==> src/rtl/turn_signal_input.sv <==
// Turn-lever and hazard-button front end: synchronizes and debounces the raw
// contacts, toggles hazard mode on button presses, and paces left/right requests.
module turn_signal_input #(
    parameter int DEBOUNCE_CYCLES = 4,
    parameter int TICK_DIV        = 8
) (
    input  logic clk,
    input  logic reset,
    input  logic sw_left,
    input  logic sw_right,
    input  logic btn_hazard,
    output logic left,
    output logic right,
    output logic tick
);

    localparam int CW = (DEBOUNCE_CYCLES > 1) ? $clog2(DEBOUNCE_CYCLES) : 1;
    localparam int TW = $clog2(TICK_DIV);
    localparam logic [CW-1:0] CNT_LAST  = CW'(DEBOUNCE_CYCLES - 1);
    localparam logic [TW-1:0] TICK_LAST = TW'(TICK_DIV - 1);

    // Bit 0 = left, bit 1 = right, bit 2 = hazard.
    logic [2:0]    raw;
    logic [2:0]    s1;
    logic [2:0]    s2;
    logic [2:0]    db;
    logic [CW-1:0] cnt [3];
    logic          hz_d;
    logic          hz_rise;
    logic          hazard_on;
    logic [TW-1:0] tick_cnt;

    assign raw     = {btn_hazard, sw_right, sw_left};
    assign hz_rise = db[2] & ~hz_d;
    assign tick    = (tick_cnt == TICK_LAST);

    // Two-flop synchronizer for all three raw contacts.
    always_ff @(posedge clk) begin
        if (reset) begin
            s1 <= '0;
            s2 <= '0;
        end else begin
            s1 <= raw;
            s2 <= s1;
        end
    end

    // Per-input debouncer: level only accepted after an unbroken run of disagreement.
    always_ff @(posedge clk) begin
        if (reset) begin
            db <= '0;
            for (int i = 0; i < 3; i++) begin
                cnt[i] <= '0;
            end
        end else begin
            for (int i = 0; i < 3; i++) begin
                if (s2[i] == db[i]) begin
                    cnt[i] <= '0;
                end else if (cnt[i] == CNT_LAST) begin
                    db[i]  <= s2[i];
                    cnt[i] <= '0;
                end else begin
                    cnt[i] <= cnt[i] + CW'(1);
                end
            end
        end
    end

    // Hazard mode flips on each debounced press; releases are ignored.
    always_ff @(posedge clk) begin
        if (reset) begin
            hz_d      <= 1'b0;
            hazard_on <= 1'b0;
        end else begin
            hz_d <= db[2];
            if (hz_rise) begin
                hazard_on <= ~hazard_on;
            end
        end
    end

    // Free-running pacing counter; tick is decoded from its terminal value.
    always_ff @(posedge clk) begin
        if (reset) begin
            tick_cnt <= '0;
        end else if (tick_cnt == TICK_LAST) begin
            tick_cnt <= '0;
        end else begin
            tick_cnt <= tick_cnt + TW'(1);
        end
    end

    // Requests update only on tick edges, using the hazard state before any toggle.
    always_ff @(posedge clk) begin
        if (reset) begin
            left  <= 1'b0;
            right <= 1'b0;
        end else if (tick) begin
            left  <= db[0] | hazard_on;
            right <= db[1] | hazard_on;
        end
    end

endmodule

==> config.mk <==
export PLATFORM = ihp-sg13g2
export DESIGN_NAME = turn_signal_input
export DESIGN_NICKNAME = d
export VERILOG_FILES = /design/src/rtl/turn_signal_input.sv
export SDC_FILE = /design/constraint.sdc
export NUM_CORES = 1
export LEC_CHECK = 0
export BUFFER_PORTS_ARGS = -buffer_cell sg13g2_buf_2
export CAP_MARGIN = 10
export CORE_AREA = 18 18 81 84
export CTS_CLUSTER_SIZE = 8
export DETAILED_ROUTE_END_ITERATION = 16
export DIE_AREA = 0 0 99 102
export PLACE_DENSITY = 0.63
export SKIP_CTS_REPAIR_TIMING = 1
export SLEW_MARGIN = 20
export SYNTH_ARGS = -nofsm -noshare
export SYNTH_HDL_FRONTEND = slang
export SYNTH_SLANG_ARGS = --single-unit
==> constraint.sdc <==
create_clock -name clk -period 0.8 [get_ports clk]
set_input_delay 0.12 -clock clk [delete_from_list [all_inputs] [get_ports clk]]
set_output_delay 0.12 -clock clk [all_outputs]
set_load 0.02 [all_outputs]
==> impl_results.md, run 1 <==
* Die span in x at 99 µm
* Slew Viols, Final at 0
* Power Density at 1024 nW/µm²
* Placer Congestion at 0.4536
* CP max-delay cell: dfrbpq_2
* Antenna diodes at 0
* Clk sinks at 22
* CP Depth at 3
* Worst slew pin tran at 133.6 ps
* Root buffer cell: buf_2
* Worst r2r src: tick_cnt[0]
* Crit path max fanout at 3
* Tap Cells at 0
* Slowest Stage Delay on Critical Path at 210 ps
* Initial core utilization at 0.3928
* CTS Buf Count at 5
* Setup TNS at -9.778 ps
* Post-synth cell types at 14
* R2R cell count at 4
* RSZ-0062 raised after global routing: yes
* First-pass GRT wire length at 3146 µm
* CP delay by family, top: flip-flops
* Drc violations at 0
* YS warnings at 1
* VDD IR max at 0.005350 V
* Setup violators final at 1
* Share of cells above drive strength 1 at 0.1696
* Pin count of the biggest net entering global routing at 9
* FILL cells at 244
* Clk buf depth at 2
* Outcome: finished, violations left
* Comb pwr share at 0.032
* Final Cycle Share at 1.012
* Final WS setup at -9.778 ps
* CTS tree: done
* Seq/Total Area, Yosys at 0.6843
* Fin. Hold Viols at 0
* Nature of the critical path endpoint: primary output
* # nets final at 117
* Internal power at 1.673 mW
* Clock Pin Slew Worst Setup and Hold Paths at 60 ps
* Max Cap Viol at 0
* Row count at 17
* DPL Wire Length at 1308 µm
* Switching share of power at 0.1380
* Leakage at 136.5 nW
* Via Count at 524
* Worst reg2reg setup slack at 90 ps
* FMAX at 1.235 GHz
* Worst skew pair latency at 200 ps
* Crit start category: register
* Hold Path Depth at 2
* Arrival time at the worst endpoint at 690 ps
* Xor and xnor area share after synthesis at 0.08295
* Synthesized area at 1575 µm²
* Main combinational cell family by area after synthesis: simple AND/OR/NAND/NOR gates
* Synth Instances at 73
* Vias in the first global route at 529
* Die ar. at 10,100 µm²
* Ports at 8
* Post-synthesis average cell area at 21.57 µm²
* Compound-Gate Fraction of Synth Area at 0.01728
* Sequential power share at 0.786
* Crit path buf inv count at 2
* Post-synthesis mux area share at 0
* Clock share of power at 0.182
* Reg2reg end: right
* Most common cell after layout, fill and taps aside: tiehi
* Layout area overhead at 20.39%
* Worst Setup EP: tick
* Drt total wl at 1816 µm
* Iter 0 DRT Violations at 21
* Count of input and output buffers at 7
* Worst Clk Skew at 3.289 ps
* Worst min-delay path class: in -> reg
* Simple-Gate Fraction of Synth Area at 0.1959
* Remaining Overflow, GRT at 0
* Sw Pwr at 267.9 µW
* Post-layout minimum cycle time at 809.8 ps
* Die Ht at 102 µm
* CP Cell Sequence: nand3_1 -> inv_2 -> buf_8
* Final ANT Viol Nets at 0
* FF+latch count, synth at 22
* Core Box Area at 4010 µm²
* Dpl ws at 133.7 ps
* Failing checks: setup timing
* Initial antenna violation count at 0
* Most frequent cells in the layout: tiehi, dfrbpq_1, buf_2
* WP data required at 680 ps
* Max-fanout violation count at 0
* Routed WL per cell at 16.21 µm
* All-Layer GR Usage at 0.03056
* Relative slew slack at 0.9467
* Worst Setup Path Type: reg -> out
* DR pass1 iterations at 4
* DR vias/cell at 4.679
* CTS H-tree lvls at 2
* Tot Pwr at 1.941 mW
* Critical path launch point: tick_cnt[0]
[power by group through the flow]
stage                     clock (mW)  combinational, mW  sequential, mW
after floorplan                    0             0.0407            1.55
after global placement             0             0.0553            1.55
after detailed placement           0             0.0565            1.55
after CTS                      0.377             0.0567            1.52
after global routing           0.427             0.0714            1.52
final                          0.354             0.0623            1.52
[sequential cells by signal (all words and copies together) (netlist names)]
| signal | cells |
|---|---|
| hazard_on | 1 |
| hz_d | 1 |
| left | 1 |
| s1 | 3 |
| tick_cnt | 3 |
| cnt | 6 |
| db | 3 |
| s2 | 3 |
| right | 1 |
[worst min path at each step]
stage,start,end,slack (ps)
2_1_floorplan,reset,right,180
4_1_cts,btn_hazard,s1[2],50
6_report,btn_hazard,s1[2],70
5_1_grt,sw_left,s1[0],30
3_3_place_gp,s1[2],s2[2],250
3_5_place_dp,s1[2],s2[2],250
[per-layer routing]
layer	part of all wire	vias up	track usage	wire length, µm
Metal5	0	-	0	0
Metal4	0.014	0	0	26
Metal2	0.58	208	0.08087	1045
Metal1	-	308	-	-
Metal3	0.41	8	0.04496	744
[cells in the mapped netlist]
master	n	area (µm²)
nor3_1	8	72.58
xor2_1	1	14.52
nand3_1	4	36.29
xnor2_1	8	116.1
inv_2	1	7.258
a21oi_1	3	27.22
nand2_1	7	50.80
dfrbpq_1	22	1078
buf_1	1	7.258
nor3_2	2	32.66
buf_2	1	9.072
nor2_1	6	43.55
nor2b_1	8	72.58
tiehi	1	7.258
[per-stage QoR]
stage          std cells  utilization  instance area [µm²]  hold WS, ps
2_1_floorplan         94            -                 1727        176.3
3_5_place_dp         102       0.4484                 1798        249.4
6_report             112       0.4729                 1896        66.80
5_1_grt              112       0.4729                 1896        30.37
3_3_place_gp         102       0.4484                 1798        247.9
4_1_cts              109       0.4624                 1854        53.65
[kinds of logic (layout without fill, tap and decap cells)]
| group | Yosys count | after routing |
|---|---|---|
| AOI/OAI and AO/OA | 3 | 3 |
| other | 1 | 22 |
| DFF | 22 | 22 |
| xor gates and xnor gates | 9 | 9 |
| and+or+nand+nor | 35 | 35 |
| buffers and inverters | 3 | 21 |
[worst reg2reg max path, stage delays in order, from the launching register on]
cell and delay [ps]:
dfrbpq_2 210, nand3_1 140, buf_1 100, nor3_1 110
nor3_2 50
[final cells by class]
cell class / count / area (µm²) / area share
inverter: 1 / 7.258 / 0.003828
multi-input combinational: 47 / 466.3 / 0.2459
clock inverter: 2 / 10.89 / 0.005742
clock buffer: 5 / 45.36 / 0.02392
sequential: 22 / 1083 / 0.5713
timing repair buffer: 13 / 123.4 / 0.06507
tie: 22 / 159.7 / 0.08421
Note: power is estimated with default switching activity, not from simulation.
==> run 2: changes to the inputs <==
--- a/config.mk
+++ b/config.mk
@@ -7,13 +7,15 @@
 export LEC_CHECK = 0
 export BUFFER_PORTS_ARGS = -buffer_cell sg13g2_buf_2
 export CAP_MARGIN = 10
-export CORE_AREA = 18 18 81 84
+export CORE_AREA = 20 20 83 86
 export CTS_CLUSTER_SIZE = 8
 export DETAILED_ROUTE_END_ITERATION = 16
-export DIE_AREA = 0 0 99 102
+export DIE_AREA = 0 0 103 106
+export GPL_ROUTABILITY_DRIVEN = 0
 export PLACE_DENSITY = 0.63
 export SKIP_CTS_REPAIR_TIMING = 1
 export SLEW_MARGIN = 20
 export SYNTH_ARGS = -nofsm -noshare
 export SYNTH_HDL_FRONTEND = slang
 export SYNTH_SLANG_ARGS = --single-unit
+export TNS_END_PERCENT = 30
==> impl_results.md, run 2 (same netlist as run 1, synthesis figures left out) <==
* DR vias/cell at 4.679 (unchanged)
* FILL cells at 238 (-2.5%)
* Via Count at 524 (unchanged)
* FMAX at 1.248 GHz (+1.0%)
* Worst Setup Path Type: reg -> out
* Initial core utilization at 0.4173 (+0.02455)
* Die span in x at 103 µm (+4.0%)
* CTS tree: done
* Reg2reg end: right
* Worst r2r src: tick_cnt[0]
* Count of input and output buffers at 7 (unchanged)
* Outcome: finished, violations left
* RSZ-0062 raised after global routing: yes
* First-pass GRT wire length at 3153 µm (+0.22%)
* Iter 0 DRT Violations at 26 (+24%)
* R2R cell count at 4 (unchanged)
* DR pass1 iterations at 4 (unchanged)
* Clock Pin Slew Worst Setup and Hold Paths at 60 ps (about the same)
* CTS Buf Count at 5 (unchanged)
* VDD IR max at 0.005641 V (+5.4%)
* Final ANT Viol Nets at 0 (unchanged)
* Hold_sp: sw_left
* Most common cell after layout, fill and taps aside: tiehi
* Pin count of the biggest net entering global routing at 9 (unchanged)
* Initial antenna violation count at 0 (unchanged)
* Antenna diodes at 0 (unchanged)
* Dpl ws at 124.9 ps (-8.853 ps)
* Max reg flops at 6 (unchanged)
* Die Ht at 106 µm (+3.9%)
* Worst Clk Skew at 2.625 ps (-0.6638 ps)
* Relative slew slack at 0.9511 (+0.004374)
* # nets final at 117 (unchanged)
* Max Cap Viol at 0 (unchanged)
* Worst slew pin tran at 122.6 ps (-10.97 ps)
* Leakage at 119.9 nW (-12%)
* Clk sinks at 22 (unchanged)
* Arrival time at the worst endpoint at 680 ps (about the same)
* Power Density at 1026 nW/µm² (+0.23%)
* Remaining Overflow, GRT at 0 (unchanged)
* CTS H-tree lvls at 2 (unchanged)
* Tap Cells at 0 (unchanged)
* Layout area overhead at 20.28% (about the same)
* Critical path launch point: tick_cnt[0]
* Non-filler cells, final at 112 (unchanged)
* Crit start category: register
* Placed insts at 102 (unchanged)
* Tot Pwr at 1.944 mW (+0.13%)
* Worst min-delay path class: in -> reg
* Row count at 16 (-1)
* Fin. Hold Viols at 0 (unchanged)
* Drt total wl at 1936 µm (+6.6%)
* Worst Hold End: s1[0]
* Max-fanout violation count at 0 (unchanged)
* Post-layout minimum cycle time at 801.4 ps (-8.343 ps)
* Worst reg2reg setup slack at 80 ps (about the same)
* Hold Path Depth at 2 (unchanged)
* Crit path max fanout at 4 (+1)
* WP data required at 680 ps (about the same)
* Root buffer cell: buf_2
* DPL Wire Length at 1385 µm (+5.9%)
* Ports at 8 (unchanged)
* Most flop-heavy register: cnt
* Final Cycle Share at 1.002 (-0.01043)
* Failing checks: setup timing
* Die ar. at 10,920 µm² (+8.1%)
* Share of cells above drive strength 1 at 0.1607 (-0.008929)
* Hold Slack at 69.81 ps (+3.001 ps)
* Vias in the first global route at 535 (+1.1%)
* Nature of the critical path endpoint: primary output
* Sequential Area at 1081 µm² (-0.17%)
* Routed WL per cell at 17.29 µm (+6.6%)
* Most frequent cells in the layout: tiehi, dfrbpq_1, buf_2
* Setup violators final at 1 (unchanged)
* Drc violations at 0 (unchanged)
* Core Box Area at 3774 µm² (-5.9%)
* Worst skew pair latency at 190 ps (about the same)
* Clk buf depth at 2 (unchanged)
* All-Layer GR Usage at 0.02842 (-0.002142)
* Final WS setup at -1.435 ps (+8.343 ps)
* Slew Viols, Final at 0 (unchanged)
* Area of the multi-input gates at 466.3 µm² (unchanged)
* Setup TNS at -1.435 ps (+8.343 ps)
==> run 2: cell types whose count changed in the layout (fill, tap and decap cells not counted) <==
cell,delta
dfrbpq_1,+1
dfrbpq_2,-1
==> run 2: metal layers <==
| metal | wire [µm] | up-vias | global-route usage |
|---|---|---|---|
| Metal4 | 24 | 0 | 0 |
| Metal5 | 0 | - | 0 |
| Metal1 | - | 309 | - |
| Metal2 | 1147 | 206 | 0.07908 |
| Metal3 | 764 | 9 | 0.04049 |
==> run 2: worst max path at each step <==
stage          endpoint  depth (start not counted)
5_1_grt            tick                          3
4_1_cts            tick                          3
2_1_floorplan      left                          4
3_3_place_gp      right                          3
6_report           tick                          3
3_5_place_dp      right                          3
==> run 2: stage by stage <==
| stage | utilization | instance area [µm²] |
|---|---|---|
| floorplan | - | 1727 |
| global placement | 0.4764 | 1798 |
| detailed placement | 0.4764 | 1798 |
| CTS | 0.4913 | 1854 |
| global route | 0.5019 | 1894 |
| finish | 0.5019 | 1894 |
==> run 2: worst max-delay path: stages (launching register included) <==
cell and delay, ps:
dfrbpq_2 220, nand3_1 130, inv_2 60, buf_8 80
==> run 2: where the power goes <==
group,internal [mW],switching (mW)
Combinational,0.0267,0.0341
Sequential,1.51,0.0121
Clock,0.132,0.226
==> run 2: cell type report <==
class / instances / area share
flip-flops and latches: 22 / 0.5709
tie cells: 22 / 0.08429
clock buffers: 5 / 0.02395
repair buffers: 13 / 0.06513
inverters: 1 / 0.003831
clock inverters: 2 / 0.005747
multi-input cells: 47 / 0.2462
==> run 3: changes to the inputs <==
--- a/config.mk
+++ b/config.mk
@@ -13,6 +13,7 @@
 export DIE_AREA = 0 0 103 106
 export GPL_ROUTABILITY_DRIVEN = 0
 export PLACE_DENSITY = 0.63
+export SETUP_SLACK_MARGIN = 0.5
 export SKIP_CTS_REPAIR_TIMING = 1
 export SLEW_MARGIN = 20
 export SYNTH_ARGS = -nofsm -noshare
==> impl_results.md, run 3 (same netlist as run 1, synthesis figures left out) <==
* Worst reg2reg setup slack at 110 ps (+30 ps)
* Power Density at 967.6 nW/µm² (-5.7%)
* Initial antenna violation count at 0 (unchanged)
* Crit path max fanout at 3 (-1)
* DPL Wire Length at 1374 µm (-0.83%)
* Ports at 8 (unchanged)
* Arrival time at the worst endpoint at 660 ps (-20 ps)
* Die span in x at 103 µm (unchanged)
* All-Layer GR Usage at 0.02765 (-0.0007706)
* Iter 0 DRT Violations at 16 (-38%)
* Clock Pin Slew Worst Setup and Hold Paths at 70 ps (about the same)
* Worst skew pair latency at 190 ps (about the same)
* Pin count of the biggest net entering global routing at 9 (unchanged)
* Leakage at 118.2 nW (-1.4%)
* Die Ht at 106 µm (unchanged)
* Nature of the critical path endpoint: primary output
* RSZ-0062 raised after global routing: yes
* Final Cycle Share at 0.9784 (-0.02341)
* Share of cells above drive strength 1 at 0.3621 (+0.2014)
* Final WS setup at 17.29 ps (+18.73 ps)
* Clk buf depth at 2 (unchanged)
* Worst Setup Path Type: reg -> out
* Max reg flops at 6 (unchanged)
* Max-fanout violation count at 0 (unchanged)
* Post-layout minimum cycle time at 782.7 ps (-18.73 ps)
* Final ANT Viol Nets at 0 (unchanged)
* Worst slew pin tran at 165.2 ps (+42.65 ps)
* DR WL Metal4 at 25 µm (+4.2%)
* Root buffer cell: buf_2
* FMAX at 1.278 GHz (+2.4%)
* Count of input and output buffers at 7 (unchanged)
* Drc violations at 0 (unchanged)
* Layout area overhead at 28.57%
* Routed WL per cell at 16.66 µm (-3.6%)
* Fin. Hold Viols at 0 (unchanged)
* Antenna diodes at 0 (unchanged)
* Via Count at 535 (+2.1%)
* Row count at 16 (unchanged)
* Most flop-heavy register: cnt
* DR vias/cell at 4.612 (-1.4%)
* Drt total wl at 1933 µm (-0.15%)
* Setup violators final at 0 (-1)
* Max Cap Viol at 0 (unchanged)
* CTS H-tree lvls at 2 (unchanged)
* Clk sinks at 22 (unchanged)
* Most frequent cells in the layout: tiehi, dfrbpq_2, buf_2
* Most common cell after layout, fill and taps aside: tiehi
* # nets final at 121 (+3.4%)
* Dpl ws at 134.9 ps (+9.981 ps)
* Metal3 WL at 753 µm (-1.4%)
* DR pass1 iterations at 4 (unchanged)
* Worst Clk Skew at 3.692 ps (+1.067 ps)
* First-pass GRT wire length at 3182 µm (+0.92%)
* Slew Viols, Final at 0 (unchanged)
* Initial core utilization at 0.4173 (unchanged)
* Cell area after layout at 2025 µm² (+6.9%)
* Remaining Overflow, GRT at 0 (unchanged)
* Die ar. at 10,920 µm² (unchanged)
* CTS Buf Count at 5 (unchanged)
* CP max-delay cell: dfrbpq_2
* Outcome: finished clean
* WP data required at 680 ps (about the same)
* Worst min-delay path class: in -> reg
* Wire length on Metal2 at 1154 µm (+0.61%)
* DP Area at 1805 µm² (+0.40%)
* Core Box Area at 3774 µm² (unchanged)
* Vias in the first global route at 579 (+8.2%)
* Fin util at 0.5365 (+0.03461)
* Relative slew slack at 0.9341 (-0.01701)
* CP Cell Sequence: nand3_1 -> inv_2 -> buf_8
* Crit start category: register
* Slowest Stage Delay on Critical Path at 200 ps (-20 ps)
* CTS tree: done
* VDD IR max at 0.007061 V (+25%)
* Tap Cells at 0 (unchanged)
-- run 3: changes by cell type in the layout (fill, tap and decap cells not counted), sizes merged --
cell | previous run | this run
buf | 18 | 22
-- run 3: worst max-delay path: cells and delay by family, from the launching register on --
family        cells  cell delay, ps
simple gates      1             120
flops             1             200
buf+inv           2             150
-- run 3: worst paths after layout --
kind               start  endpoint  cells past startpoint
min              sw_left     s1[0]                      2
min reg2reg        s1[2]     s2[2]                      1
max          tick_cnt[2]      tick                      3
max reg2reg  tick_cnt[2]      left                      4
-- run 3: layout make-up --
cell class | instances | area (µm²)
Timing Repair Buffer | 17 | 185.1
Inverter | 1 | 7.258
Tie cell | 22 | 159.7
Clock buffer | 5 | 45.36
Multi-Input combinational cell | 47 | 509.8
Clock inverter | 2 | 10.89
Sequential cell | 22 | 1107
Fill cell | 211 | 1749
-- run 3: routing by layer --
metal,track usage,vias to the layer above,share of wire
Metal2,0.07264,212,0.60
Metal3,0.04246,6,0.39
Metal1,-,317,-
Metal5,0,-,0
Metal4,0,0,0.013
-- run 3: metrics by stage --
stage,power (mW),std cells,hold WS [ps],TNS [ps]
global placement,1.604,102,248.8,0
CTS,1.954,109,61.01,-56.47
finish,1.959,116,68.31,0
global route,2.017,116,42.18,-41.70
floorplan,1.589,94,176.3,0
detailed placement,1.607,102,253.6,0
-- run 3: power by group --
part	switching (mW)	internal, mW
registers	0.0106	1.52
logic	0.0379	0.0324
clock network	0.228	0.132
